## config.mk

```make
export PLATFORM = ihp-sg13g2
export DESIGN_NAME = sync_fifo_param_flat
export DESIGN_NICKNAME = d
export VERILOG_FILES = /design/src/rtl/sync_fifo_param_pkg.sv /design/src/rtl/sync_fifo_param_if.sv /design/src/rtl/sync_fifo_param_ram.sv /design/src/rtl/sync_fifo_param.sv /design/src/flat_wrapper.sv
export SDC_FILE = /design/constraint.sdc
export NUM_CORES = 1
export LEC_CHECK = 0
export ABC_CLOCK_PERIOD_IN_PS = 1420
export BUFFER_PORTS_ARGS = -buffer_cell sg13g2_buf_4
export CAP_MARGIN = 40
export CORE_MARGIN = 22
export CORE_UTILIZATION = 45
export DETAILED_ROUTE_END_ITERATION = 16
export GPL_ROUTABILITY_DRIVEN = 0
export GPL_TIMING_DRIVEN = 0
export SYNTH_ARGS = -nofsm -noshare
export SYNTH_HDL_FRONTEND = slang
export SYNTH_SLANG_ARGS = --single-unit
```

## constraint.sdc

```tcl
create_clock -name clk -period 1.42 [get_ports clk]
set_input_delay 0.071 -clock clk [delete_from_list [all_inputs] [get_ports clk]]
set_output_delay 0.071 -clock clk [all_outputs]
set_load 0.01 [all_outputs]
```

## src/rtl/sync_fifo_param_pkg.sv

```systemverilog
// fifo_pkg: definitions shared by the synchronous FIFO and its future async
// siblings.
//   clog2()        : ceiling log2, used to size pointers and the occupancy count
//   ADDR_W         : pointer width for the default depth
//   FIFO_STD/FWFT  : read-mode selectors for the FWFT parameter
package fifo_pkg;

    localparam int unsigned FIFO_STD  = 0;
    localparam int unsigned FIFO_FWFT = 1;

    function automatic int unsigned clog2(input int unsigned value);
        int unsigned result;
        result = 0;
        for (int unsigned i = 0; i < 32; i++) begin
            if ((32'd1 << i) < value) begin
                result = i + 1;
            end
        end
        return result;
    endfunction

    localparam int unsigned DEFAULT_DEPTH = 64;
    localparam int unsigned ADDR_W        = clog2(DEFAULT_DEPTH);

endpackage

```

## src/rtl/sync_fifo_param_if.sv

```systemverilog
// sync_fifo_param_if: producer/consumer bundle of the synchronous FIFO.
//   master : drives wr_en, wr_data, rd_en, clr_err; observes data and flags
//   slave  : the FIFO side (the mirror image of master)
// count is clog2(DEPTH)+1 bits wide, so DEPTH itself is representable.
interface sync_fifo_param_if
    import fifo_pkg::*;
#(
    parameter int unsigned DATA_W = 8,
    parameter int unsigned DEPTH  = 64
);
    localparam int unsigned AW = clog2(DEPTH);

    logic              wr_en;
    logic [DATA_W-1:0] wr_data;
    logic              rd_en;
    logic              clr_err;
    logic [DATA_W-1:0] rd_data;
    logic              rd_valid;
    logic              full;
    logic              empty;
    logic              almost_full;
    logic              almost_empty;
    logic [AW:0]       count;
    logic              overflow;
    logic              underflow;

    modport master (
        output wr_en, wr_data, rd_en, clr_err,
        input  rd_data, rd_valid, full, empty, almost_full, almost_empty,
               count, overflow, underflow
    );

    modport slave (
        input  wr_en, wr_data, rd_en, clr_err,
        output rd_data, rd_valid, full, empty, almost_full, almost_empty,
               count, overflow, underflow
    );

endinterface

```

## src/rtl/sync_fifo_param_ram.sv

```systemverilog
// fifo_ram: simple dual-port storage, DATA_W x DEPTH.
//   clk     : write clock
//   i_we    : write enable, i_waddr / i_wdata : write port
//   i_raddr : read address, o_rdata : asynchronous read data
// The contents are never reset.
module fifo_ram
    import fifo_pkg::*;
#(
    parameter int unsigned DATA_W = 8,
    parameter int unsigned DEPTH  = 64
) (
    input  logic                       clk,
    input  logic                       i_we,
    input  logic [clog2(DEPTH)-1:0]    i_waddr,
    input  logic [DATA_W-1:0]          i_wdata,
    input  logic [clog2(DEPTH)-1:0]    i_raddr,
    output logic [DATA_W-1:0]          o_rdata
);

    logic [DATA_W-1:0] r_mem [DEPTH];

    always_ff @(posedge clk) begin
        if (i_we) begin
            r_mem[i_waddr] <= i_wdata;
        end
    end

    assign o_rdata = r_mem[i_raddr];

endmodule

```

## src/rtl/sync_fifo_param.sv

```systemverilog
// sync_fifo_param: parametrised single-clock FIFO.
//   clk, rst : clock and asynchronous active-high reset
//   bus      : slave side of sync_fifo_param_if (write/read requests, data,
//              occupancy count, full/empty/almost flags, sticky error flags)
// Flags are registered from the next-cycle count, so they move together with
// count. FWFT selects a registered read (1-cycle latency) or fall-through.
module sync_fifo_param
    import fifo_pkg::*;
#(
    parameter int unsigned DATA_W   = 8,
    parameter int unsigned DEPTH    = 64,
    parameter int unsigned AF_LEVEL = DEPTH - 4,
    parameter int unsigned AE_LEVEL = 4,
    parameter int unsigned FWFT     = FIFO_STD
) (
    input logic              clk,
    input logic              rst,
    sync_fifo_param_if.slave bus
);

    localparam int unsigned AW       = clog2(DEPTH);
    localparam logic [AW:0] CNT_ONE  = (AW+1)'(1);
    localparam logic [AW:0] CNT_FULL = (AW+1)'(DEPTH);
    localparam logic [AW:0] CNT_AF   = (AW+1)'(AF_LEVEL);
    localparam logic [AW:0] CNT_AE   = (AW+1)'(AE_LEVEL);
    localparam logic [AW-1:0] PTR_ONE = AW'(1);

    logic              w_wr_acc;
    logic              w_rd_acc;
    logic [AW:0]       w_cnt_nxt;
    logic [DATA_W-1:0] w_ram_rd;

    logic [AW-1:0]     r_wr_ptr;
    logic [AW-1:0]     r_rd_ptr;
    logic [AW:0]       r_count;
    logic              r_full;
    logic              r_empty;
    logic              r_af;
    logic              r_ae;
    logic              r_ovf;
    logic              r_unf;

    // Accepts use the registered flags: no write-through on full and no
    // read-through on empty.
    assign w_wr_acc = bus.wr_en & ~r_full;
    assign w_rd_acc = bus.rd_en & ~r_empty;

    always_comb begin
        w_cnt_nxt = r_count;
        if (w_wr_acc && !w_rd_acc) begin
            w_cnt_nxt = r_count + CNT_ONE;
        end else if (w_rd_acc && !w_wr_acc) begin
            w_cnt_nxt = r_count - CNT_ONE;
        end
    end

    always_ff @(posedge clk or posedge rst) begin
        if (rst) begin
            r_wr_ptr <= '0;
            r_rd_ptr <= '0;
            r_count  <= '0;
            r_full   <= 1'b0;
            r_empty  <= 1'b1;
            r_af     <= 1'b0;
            r_ae     <= 1'b1;
            r_ovf    <= 1'b0;
            r_unf    <= 1'b0;
        end else begin
            if (w_wr_acc) begin
                r_wr_ptr <= r_wr_ptr + PTR_ONE;
            end
            if (w_rd_acc) begin
                r_rd_ptr <= r_rd_ptr + PTR_ONE;
            end
            r_count <= w_cnt_nxt;
            r_full  <= (w_cnt_nxt == CNT_FULL);
            r_empty <= (w_cnt_nxt == '0);
            r_af    <= (w_cnt_nxt >= CNT_AF);
            r_ae    <= (w_cnt_nxt <= CNT_AE);
            // A new error event in the same cycle as clr_err keeps the flag set.
            r_ovf   <= (r_ovf & ~bus.clr_err) | (bus.wr_en & r_full);
            r_unf   <= (r_unf & ~bus.clr_err) | (bus.rd_en & r_empty);
        end
    end

    fifo_ram #(
        .DATA_W (DATA_W),
        .DEPTH  (DEPTH)
    ) u_ram (
        .clk     (clk),
        .i_we    (w_wr_acc),
        .i_waddr (r_wr_ptr),
        .i_wdata (bus.wr_data),
        .i_raddr (r_rd_ptr),
        .o_rdata (w_ram_rd)
    );

    generate
        if (FWFT == FIFO_FWFT) begin : g_fwft
            // Head word is presented directly; zero while empty so reset and
            // idle outputs stay deterministic.
            assign bus.rd_data  = r_empty ? '0 : w_ram_rd;
            assign bus.rd_valid = ~r_empty;
        end else begin : g_std
            logic [DATA_W-1:0] r_rd_data;
            logic              r_rd_valid;

            always_ff @(posedge clk or posedge rst) begin
                if (rst) begin
                    r_rd_data  <= '0;
                    r_rd_valid <= 1'b0;
                end else begin
                    r_rd_valid <= w_rd_acc;
                    if (w_rd_acc) begin
                        r_rd_data <= w_ram_rd;
                    end
                end
            end

            assign bus.rd_data  = r_rd_data;
            assign bus.rd_valid = r_rd_valid;
        end
    endgenerate

    assign bus.count        = r_count;
    assign bus.full         = r_full;
    assign bus.empty        = r_empty;
    assign bus.almost_full  = r_af;
    assign bus.almost_empty = r_ae;
    assign bus.overflow     = r_ovf;
    assign bus.underflow    = r_unf;

endmodule
```

## src/flat_wrapper.sv

```systemverilog
// flat-port wrapper written by rule: the top's interface ports become plain ports
module sync_fifo_param_flat import fifo_pkg::*;
#(
    parameter int unsigned DATA_W   = 8,
    parameter int unsigned DEPTH    = 64,
    parameter int unsigned AF_LEVEL = DEPTH - 4,
    parameter int unsigned AE_LEVEL = 4,
    parameter int unsigned FWFT     = FIFO_STD
)
  (clk, rst, bus_wr_en, bus_wr_data, bus_rd_en, bus_clr_err, bus_rd_data, bus_rd_valid, bus_full, bus_empty, bus_almost_full, bus_almost_empty, bus_count, bus_overflow, bus_underflow);
  sync_fifo_param_if #(.DATA_W(DATA_W), .DEPTH(DEPTH)) bus_i ();
  input logic clk;
  input logic rst;
  input wire logic [$bits(bus_i.wr_en)-1:0] bus_wr_en;
  input wire logic [$bits(bus_i.wr_data)-1:0] bus_wr_data;
  input wire logic [$bits(bus_i.rd_en)-1:0] bus_rd_en;
  input wire logic [$bits(bus_i.clr_err)-1:0] bus_clr_err;
  output wire logic [$bits(bus_i.rd_data)-1:0] bus_rd_data;
  output wire logic [$bits(bus_i.rd_valid)-1:0] bus_rd_valid;
  output wire logic [$bits(bus_i.full)-1:0] bus_full;
  output wire logic [$bits(bus_i.empty)-1:0] bus_empty;
  output wire logic [$bits(bus_i.almost_full)-1:0] bus_almost_full;
  output wire logic [$bits(bus_i.almost_empty)-1:0] bus_almost_empty;
  output wire logic [$bits(bus_i.count)-1:0] bus_count;
  output wire logic [$bits(bus_i.overflow)-1:0] bus_overflow;
  output wire logic [$bits(bus_i.underflow)-1:0] bus_underflow;
  assign bus_i.wr_en = bus_wr_en;
  assign bus_i.wr_data = bus_wr_data;
  assign bus_i.rd_en = bus_rd_en;
  assign bus_i.clr_err = bus_clr_err;
  assign bus_rd_data = bus_i.rd_data;
  assign bus_rd_valid = bus_i.rd_valid;
  assign bus_full = bus_i.full;
  assign bus_empty = bus_i.empty;
  assign bus_almost_full = bus_i.almost_full;
  assign bus_almost_empty = bus_i.almost_empty;
  assign bus_count = bus_i.count;
  assign bus_overflow = bus_i.overflow;
  assign bus_underflow = bus_i.underflow;
  sync_fifo_param #(.DATA_W(DATA_W), .DEPTH(DEPTH), .AF_LEVEL(AF_LEVEL), .AE_LEVEL(AE_LEVEL), .FWFT(FWFT)) u_core (.clk(clk), .rst(rst), .bus(bus_i));
endmodule
```

==> flow_summary.yaml, run 1 <==
run_status:
  outcome: "finished, violations left"
  failing_checks: "fanout limit, setup timing"
logic_synthesis:
  ys_seq_elements: 546
  post_synth.cell_area_avg_um2: 25.8
  yosys_warnings: 1
  synth_cell_types: 40
  netlist.top_cell.by_area: "dfrbpq_1"
  ys_top_cells_by_area: "dfrbpq_1 57%, mux2_1 22%, mux4_1 8.5%"
  yosys_top_cell_area_share: 0.565
  netlist_instances: 1834
  synth-seq-area-share: 0.565
  synth_area_um2: 47300
clock_network:
  root_buffer: "buf_16"
  cts_buffer_depth: 3
  path_clk_slew_ns: 0.03
  tritoncts_buffer_count: 86
  ctsHtreeMaxLevel: 4
  clkSinkCount: 546
  clk-insertion-delay-late_ns: 0.34
  cts_tree: "done"
routing:
  detail_route.wl_per_cell_um: 45.8
  routed_wl_um: 122000
  routed-via-count: 17200
  routed_via_density: 6.48
  dr.first_iter.drc_count: 1198
  remaining_design_rule_violation_count: 0
  detail_route.first_pass.iterations: 5
  postRouteAntennaNets: 0
global_routing:
  grt.total_usage: 0.116
  grt_max_degree: 17
  grt-ovfl-total: 0
  grt_pass1_wl_um: 167000
  initial_antenna_violation_count: 2
  number_of_global_route_vias_before_repair: 17900
finish:
  areaGrowthSynthToFinish_pct: 26.8
  layoutNonFillerInstCount: 2657
  final_cell_area_um2: 60000
  antenna-diode-count: 0
  nets: 2660
  drive_gt1_frac: 0.148
floorplanning:
  core_area_um2: 104000
  placementRows: 85
  boundaryPins: 35
  die-width_um: 368
  fp.dieArea_um2: 136000
  die_height_um: 368
  tap_cells: 0
  effective_utilization_at_floorplan: 0.455
power:
  comb_power_share: 0.321
  p_sw_frac: 0.241
  sequentialPowerShare: 0.451
  clockPowerShare: 0.228
  power.static_leakage_uw: 3.27
  power.density_cell_area_nw_per_um2: 1090
  vdd.ir_drop.worst_mv: 16.7
  power.switching_uw: 15800
  intPower_uw: 49700
sta:
  final.setup_skew_ns: 0.0108
  grt_setup_unrepaired: "true"
  final.setup.worst_slack_ns: -0.258
  min_period_ns: 1.68
  final_hold_viol_count: 0
  slew_violations: 0
  final.period_utilization: 1.18
  worstMarginPinSlew_ns: 0.545
  report.final.setup_viol: 8
  maxClockFrequency_mhz: 596
  drv_fanout: 1
  timing.slew.headroom: 0.783
worst_setup_path:
  worstPathCellList: "buf_4 > inv_1 > buf_8 > buf_2 > nand2_2 > nor4_1 > nor4_2 > a221oi_1"
  path_class: "flop to flop"
  cp_data_required_time_ns: 1.62
  critical_path_arrival_ns: 1.87
  r2r_setup_slack_ns: -0.26
  highest_delay_cell_along_the_critical_path: "nor4_1"
  cp-end-kind: "flop"
  cp_slowest_stage_delay_ns: 0.38
  critical_path_peak_fanout: 8
  crit_path_start_kind: "flop"
job:
  timing.max_cap.violations: 0
hold_path:
  hp-class: "primary input to asynchronous set/reset pin"
placed_design:
  placed_cells_incl_taps: 2485
  dp_hpwl_um: 91300
  placed_area_um2: 52300
  io_buffer_count: 26
## power groups by stage
stage / sequential [uW] / clock (uW) / combinational [uW]
after CTS: 29500 / 14900 / 20300
after detailed placement: 29700 / 0 / 17400
after floorplan: 29000 / 0 / 11600
after global routing: 29900 / 15500 / 22000
final: 29600 / 14900 / 21000
after global placement: 29500 / 0 / 16300
## layer usage
metal	wire [um]	GRT usage
Metal5	614	0.00152
Metal4	6620	0.0101
Metal3	55900	0.193
Metal2	58500	0.265
## final timing paths
path / from / endpoint / cells after the start
worst min register to register: u_core.u_ram.r_mem[13][6] / u_core.u_ram.r_mem[13][6] / 1
worst max register to register: u_core.r_rd_ptr[4] / u_core.bus.rd_data[5] / 8
worst min-delay path: rst / u_core.bus.rd_data[4] / 3
min in group clk: bus_wr_data[2] / u_core.u_ram.r_mem[5][2] / 3
max in group asynchronous: rst / u_core.r_wr_ptr[1] / 5
worst max-delay path: u_core.r_rd_ptr[4] / u_core.bus.rd_data[5] / 8
## kinds of logic after synthesis
kind of cell,count (synthesis),synth area share
buf+inv,225,0.0540
other cells,1,0.000153
mux,682,0.306
flops,546,0.565
xor+xnor,19,0.00583
compound gates,80,0.0179
simple gates,281,0.0508
## cells in the mapped netlist
cell type and count:
or2_2 2, nand2b_1 34, and4_1 1, nor3_1 19
or3_1 3, inv_2 2, a21oi_1 19, nand2_2 3
a221oi_1 18, nand3_1 10, inv_1 13, and2_1 8
a21o_1 4, tiehi 1, buf_1 73, buf_8 35
nand3b_1 4, mux2_2 1, or2_1 12, nor2b_1 7
inv_16 1, xnor2_1 16, nor2b_2 1, nand4_1 8
a22oi_1 6, nor2_1 105, nand2_1 44, nor2_2 1
nand2b_2 1, mux2_1 575, nor4_1 15, xor2_1 3
nor4_2 2, o21ai_1 33, inv_4 1, nor3_2 1
buf_4 30, buf_2 70, mux4_1 106, dfrbpq_1 546
## layout by cell type, fill, tap and decap left out, types with 45 or more instances in the layout
cell type	synthesis	routed
buf_1	73	188
buf_16	0	149
buf_2	70	45
buf_4	30	66
buf_8	35	67
dfrbpq_1	546	542
mux2_1	575	567
mux4_1	106	106
nor2_1	105	90
tiehi	1	512
## cell type report
type	instances	area [um^2]
Multi-Input combinational cell	1062	18300
Tie cell	512	3720
Fill cell	5008	44100
Buffer	204	3340
Timing Repair Buffer	218	3360
Inverter	17	134
Sequential cell	546	26800
Clock buffer	98	4450
## through the flow
stage	setup TNS (ns)	hold slack [ns]	power (uW)	setup WS [ns]	utilization
detailed placement	-83.81	0.283	47000	-1.97	0.502
global route	-1.83	0.0963	67300	-0.252	0.577
floorplan	0	0.196	40600	0.159	-
CTS	-1.51	0.0745	64800	-0.226	0.571
finish	-1.23	0.138	65600	-0.258	0.577
global placement	-1.84	0.289	45800	-0.328	0.494
## critical path: cells and delay by family, from the launching register on
family	cells	cell delay [ns]
AOI/OAI and AO/OA	1	0.15
DFF	1	0.17
buffers and inverters	4	0.48
and+or+nand+nor	3	0.74
## registers in the layout (all words and copies together), names as in the netlist
register / cells
u_core.u_ram.r_mem: 512
u_core.bus.rd_data: 8
u_core.bus.count: 7
u_core.r_rd_ptr: 6
u_core.r_wr_ptr: 6
u_core.bus.almost_empty: 1
u_core.bus.almost_full: 1
u_core.bus.empty: 1
u_core.bus.full: 1
u_core.bus.overflow: 1
u_core.bus.rd_valid: 1
u_core.bus.underflow: 1
## timing repair
item,in CTS,in global routing
endpoints found under the hold margin,4,0
pin swaps,26,35
setup buffers,38,36
hold buffers,5,0
resized for setup,272,50
setup endpoints to repair,386,239
Power figures use the tool's default switching activity.
==> run 2, diff against run 1 <==
--- a/config.mk
+++ b/config.mk
@@ -13,6 +13,7 @@
 export DETAILED_ROUTE_END_ITERATION = 16
 export GPL_ROUTABILITY_DRIVEN = 0
 export GPL_TIMING_DRIVEN = 0
+export RECOVER_POWER = 25
 export SYNTH_ARGS = -nofsm -noshare
 export SYNTH_HDL_FRONTEND = slang
 export SYNTH_SLANG_ARGS = --single-unit
==> run 2 against run 1 <==
The flow still finishes with violations (fanout limit, setup timing). Largest cell class unchanged. Cell count hardly changed. Critical endpoint unchanged. Largest power group unchanged. Cell area is 0.19% lower. Highest routed layer unchanged. Clock skew hardly changed.
==> flow_summary.yaml, run 2 (synthesis gave the netlist of run 1 again) <==
run_status:
  outcome: "finished, violations left"
  failing_checks: "fanout limit, setup timing"
worst_setup_path:
  worstPathCellList: "buf_8 > buf_16 > buf_8 > nand2b_1 > buf_1 > nor2_1 > nor4_1 > nor4_2 > a221oi_1"
  r2r_end: "u_core.bus.rd_data[5]"
  cp_slowest_stage_delay_ns: 0.34
  crit_path_start_kind: "flop"
  critical_path_peak_fanout: 5
  timing.critical_path.mode_cell: "buf_8"
  cp_data_required_time_ns: 1.61
  rr_worst_depth: 9
  cp-end-kind: "flop"
  path_class: "flop to flop"
  r2r_setup_slack_ns: -0.25
  highest_delay_cell_along_the_critical_path: "nor4_1"
  critical_path_arrival_ns: 1.87
  worstReg2RegStart: "u_core.r_rd_ptr[2]"
hold_path:
  hp-class: "primary input to flop"
  hp-start: "bus_wr_data[2]"
  whs_path_depth: 3
  worstHoldEndpoint: "u_core.u_ram.r_mem[5][2]"
global_routing:
  number_of_global_route_vias_before_repair: 17900
  initial_antenna_violation_count: 2
  grt_pass1_wl_um: 167000
  grt.total_usage: 0.116
  grt_max_degree: 17
  grt-ovfl-total: 0
power:
  power.density_cell_area_nw_per_um2: 1090
  power.static_leakage_uw: 3.27
  vdd.ir_drop.worst_mv: 16.7
  design_power_total_uw: 65400
clock_network:
  cts_buffer_depth: 3
  cts_tree: "done"
  clkSinkCount: 546
  tritoncts_buffer_count: 86
  ctsHtreeMaxLevel: 4
  path_clk_slew_ns: 0.03
  root_buffer: "buf_16"
  clk-insertion-delay-late_ns: 0.34
sta:
  final.period_utilization: 1.18
  grt_setup_unrepaired: "true"
  worstMarginPinSlew_ns: 0.570
  final_hold_viol_count: 0
  maxClockFrequency_mhz: 598
  drv_fanout: 1
  report.final.setup_viol: 112
  min_period_ns: 1.67
  final.setup.worst_slack_ns: -0.253
  final.setup_skew_ns: 0.0108
  slew_violations: 0
  finalHoldWorstSlack_ns: 0.137
  timing.slew.headroom: 0.773
floorplanning:
  tap_cells: 0
  fp.dieArea_um2: 136000
  die_height_um: 368
  placementRows: 85
  die-width_um: 368
  effective_utilization_at_floorplan: 0.455
  boundaryPins: 35
  core_area_um2: 104000
routing:
  routed_wl_um: 122000
  routed-via-count: 17300
  postRouteAntennaNets: 0
  remaining_design_rule_violation_count: 0
  routed_via_density: 6.52
  detail_route.first_pass.iterations: 5
  detail_route.wl_per_cell_um: 45.8
  dr.first_iter.drc_count: 1218
finish:
  layoutNonFillerInstCount: 2658
  final_cell_area_um2: 59900
  most_frequent_cells_in_the_layout: "567 x mux2_1, 543 x dfrbpq_1, 512 x tiehi, 202 x buf_1, 149 x buf_16"
  regMostFlops: "u_core.u_ram.r_mem"
  layout.cells.most_common: "mux2_1"
  drive_gt1_frac: 0.139
  areaGrowthSynthToFinish_pct: 26.5
  nets: 2660
  largest_register_ffs: 512
placed_design:
  io_buffer_count: 26
  placed_cells_incl_taps: 2485
  dpl_worst_slack_ns: -1.97
  placed_area_um2: 52300
  dp_hpwl_um: 91300
job:
  timing.max_cap.violations: 0
==> run 2: cell types whose count changed in the layout (fill, tap and decap cells not counted) <==
cell	before	now
buf_1	188	202
buf_4	66	44
dfrbpq_1	542	543
dfrbpq_2	4	3
nand2b_2	1	0
dlygate4sd2_1	0	9
buf_8	67	66
antennanp	0	1
nand2b_1	34	35
nand2_1	38	39
nand2_2	9	8
==> run 2: area by class of cell <==
type / count / area (um^2)
buffer: 204 / 3330
tie: 512 / 3720
multi-input combinational: 1062 / 18200
inverter: 17 / 134
clock buffer: 98 / 4450
antenna: 1 / 5.44
sequential: 546 / 26800
fill: 5021 / 44200
timing repair buffer: 218 / 3270
==> run 2: worst max-delay path by stage <==
| stage | startpoint | slack (ns) | cells after the start | end |
|---|---|---|---|---|
| 5_1_grt | u_core.r_rd_ptr[0] | -0.25 | 10 | u_core.bus.rd_data[7] |
| 3_3_place_gp | u_core.r_rd_ptr[0] | -0.33 | 7 | u_core.bus.rd_data[5] |
| 2_1_floorplan | u_core.r_rd_ptr[0] | 0.16 | 7 | u_core.bus.rd_data[5] |
| 6_report | u_core.r_rd_ptr[2] | -0.25 | 9 | u_core.bus.rd_data[5] |
| 3_5_place_dp | u_core.r_rd_ptr[2] | -1.97 | 12 | u_core.bus.rd_data[5] |
| 4_1_cts | u_core.r_rd_ptr[0] | -0.23 | 9 | u_core.bus.rd_data[4] |
==> run 2: per-layer routing <==
metal	GRT usage	vias to the layer above	routed length (um)
Metal1	-	8281	-
Metal4	0.0101	60	6290
Metal5	0.00152	-	837
Metal3	0.193	591	55900
Metal2	0.265	8400	58600
==> run 2: timing repair <==
action / CTS / global route
pin swaps: 26 / 35
setup buffers: 38 / 36
gates resized for setup: 272 / 50
hold buffers: 5 / 0
endpoints found under the setup margin: 386 / 239
cloned: 0 / 0
endpoints found under the hold margin: 4 / 0
==> run 2: critical path: cells and delay by family, from the launching register on <==
kind,cells,cell delay (ns)
buf+inv,4,0.48
simple gates,4,0.63
flops,1,0.24
compound gates,1,0.15
==> run 2: report_power, final <==
part	total (uW)	switching [uW]	internal (uW)
sequential	29600	1780	27800
clock	14900	4920	10000
combinational	20900	9070	11800
==> run 2: metrics by stage <==
stage | utilization | TNS, ns
CTS | 0.571 | -1.51
global placement | 0.494 | -1.84
finish | 0.575 | -8.26
global route | 0.575 | -23.60
floorplan | - | 0
detailed placement | 0.502 | -83.81
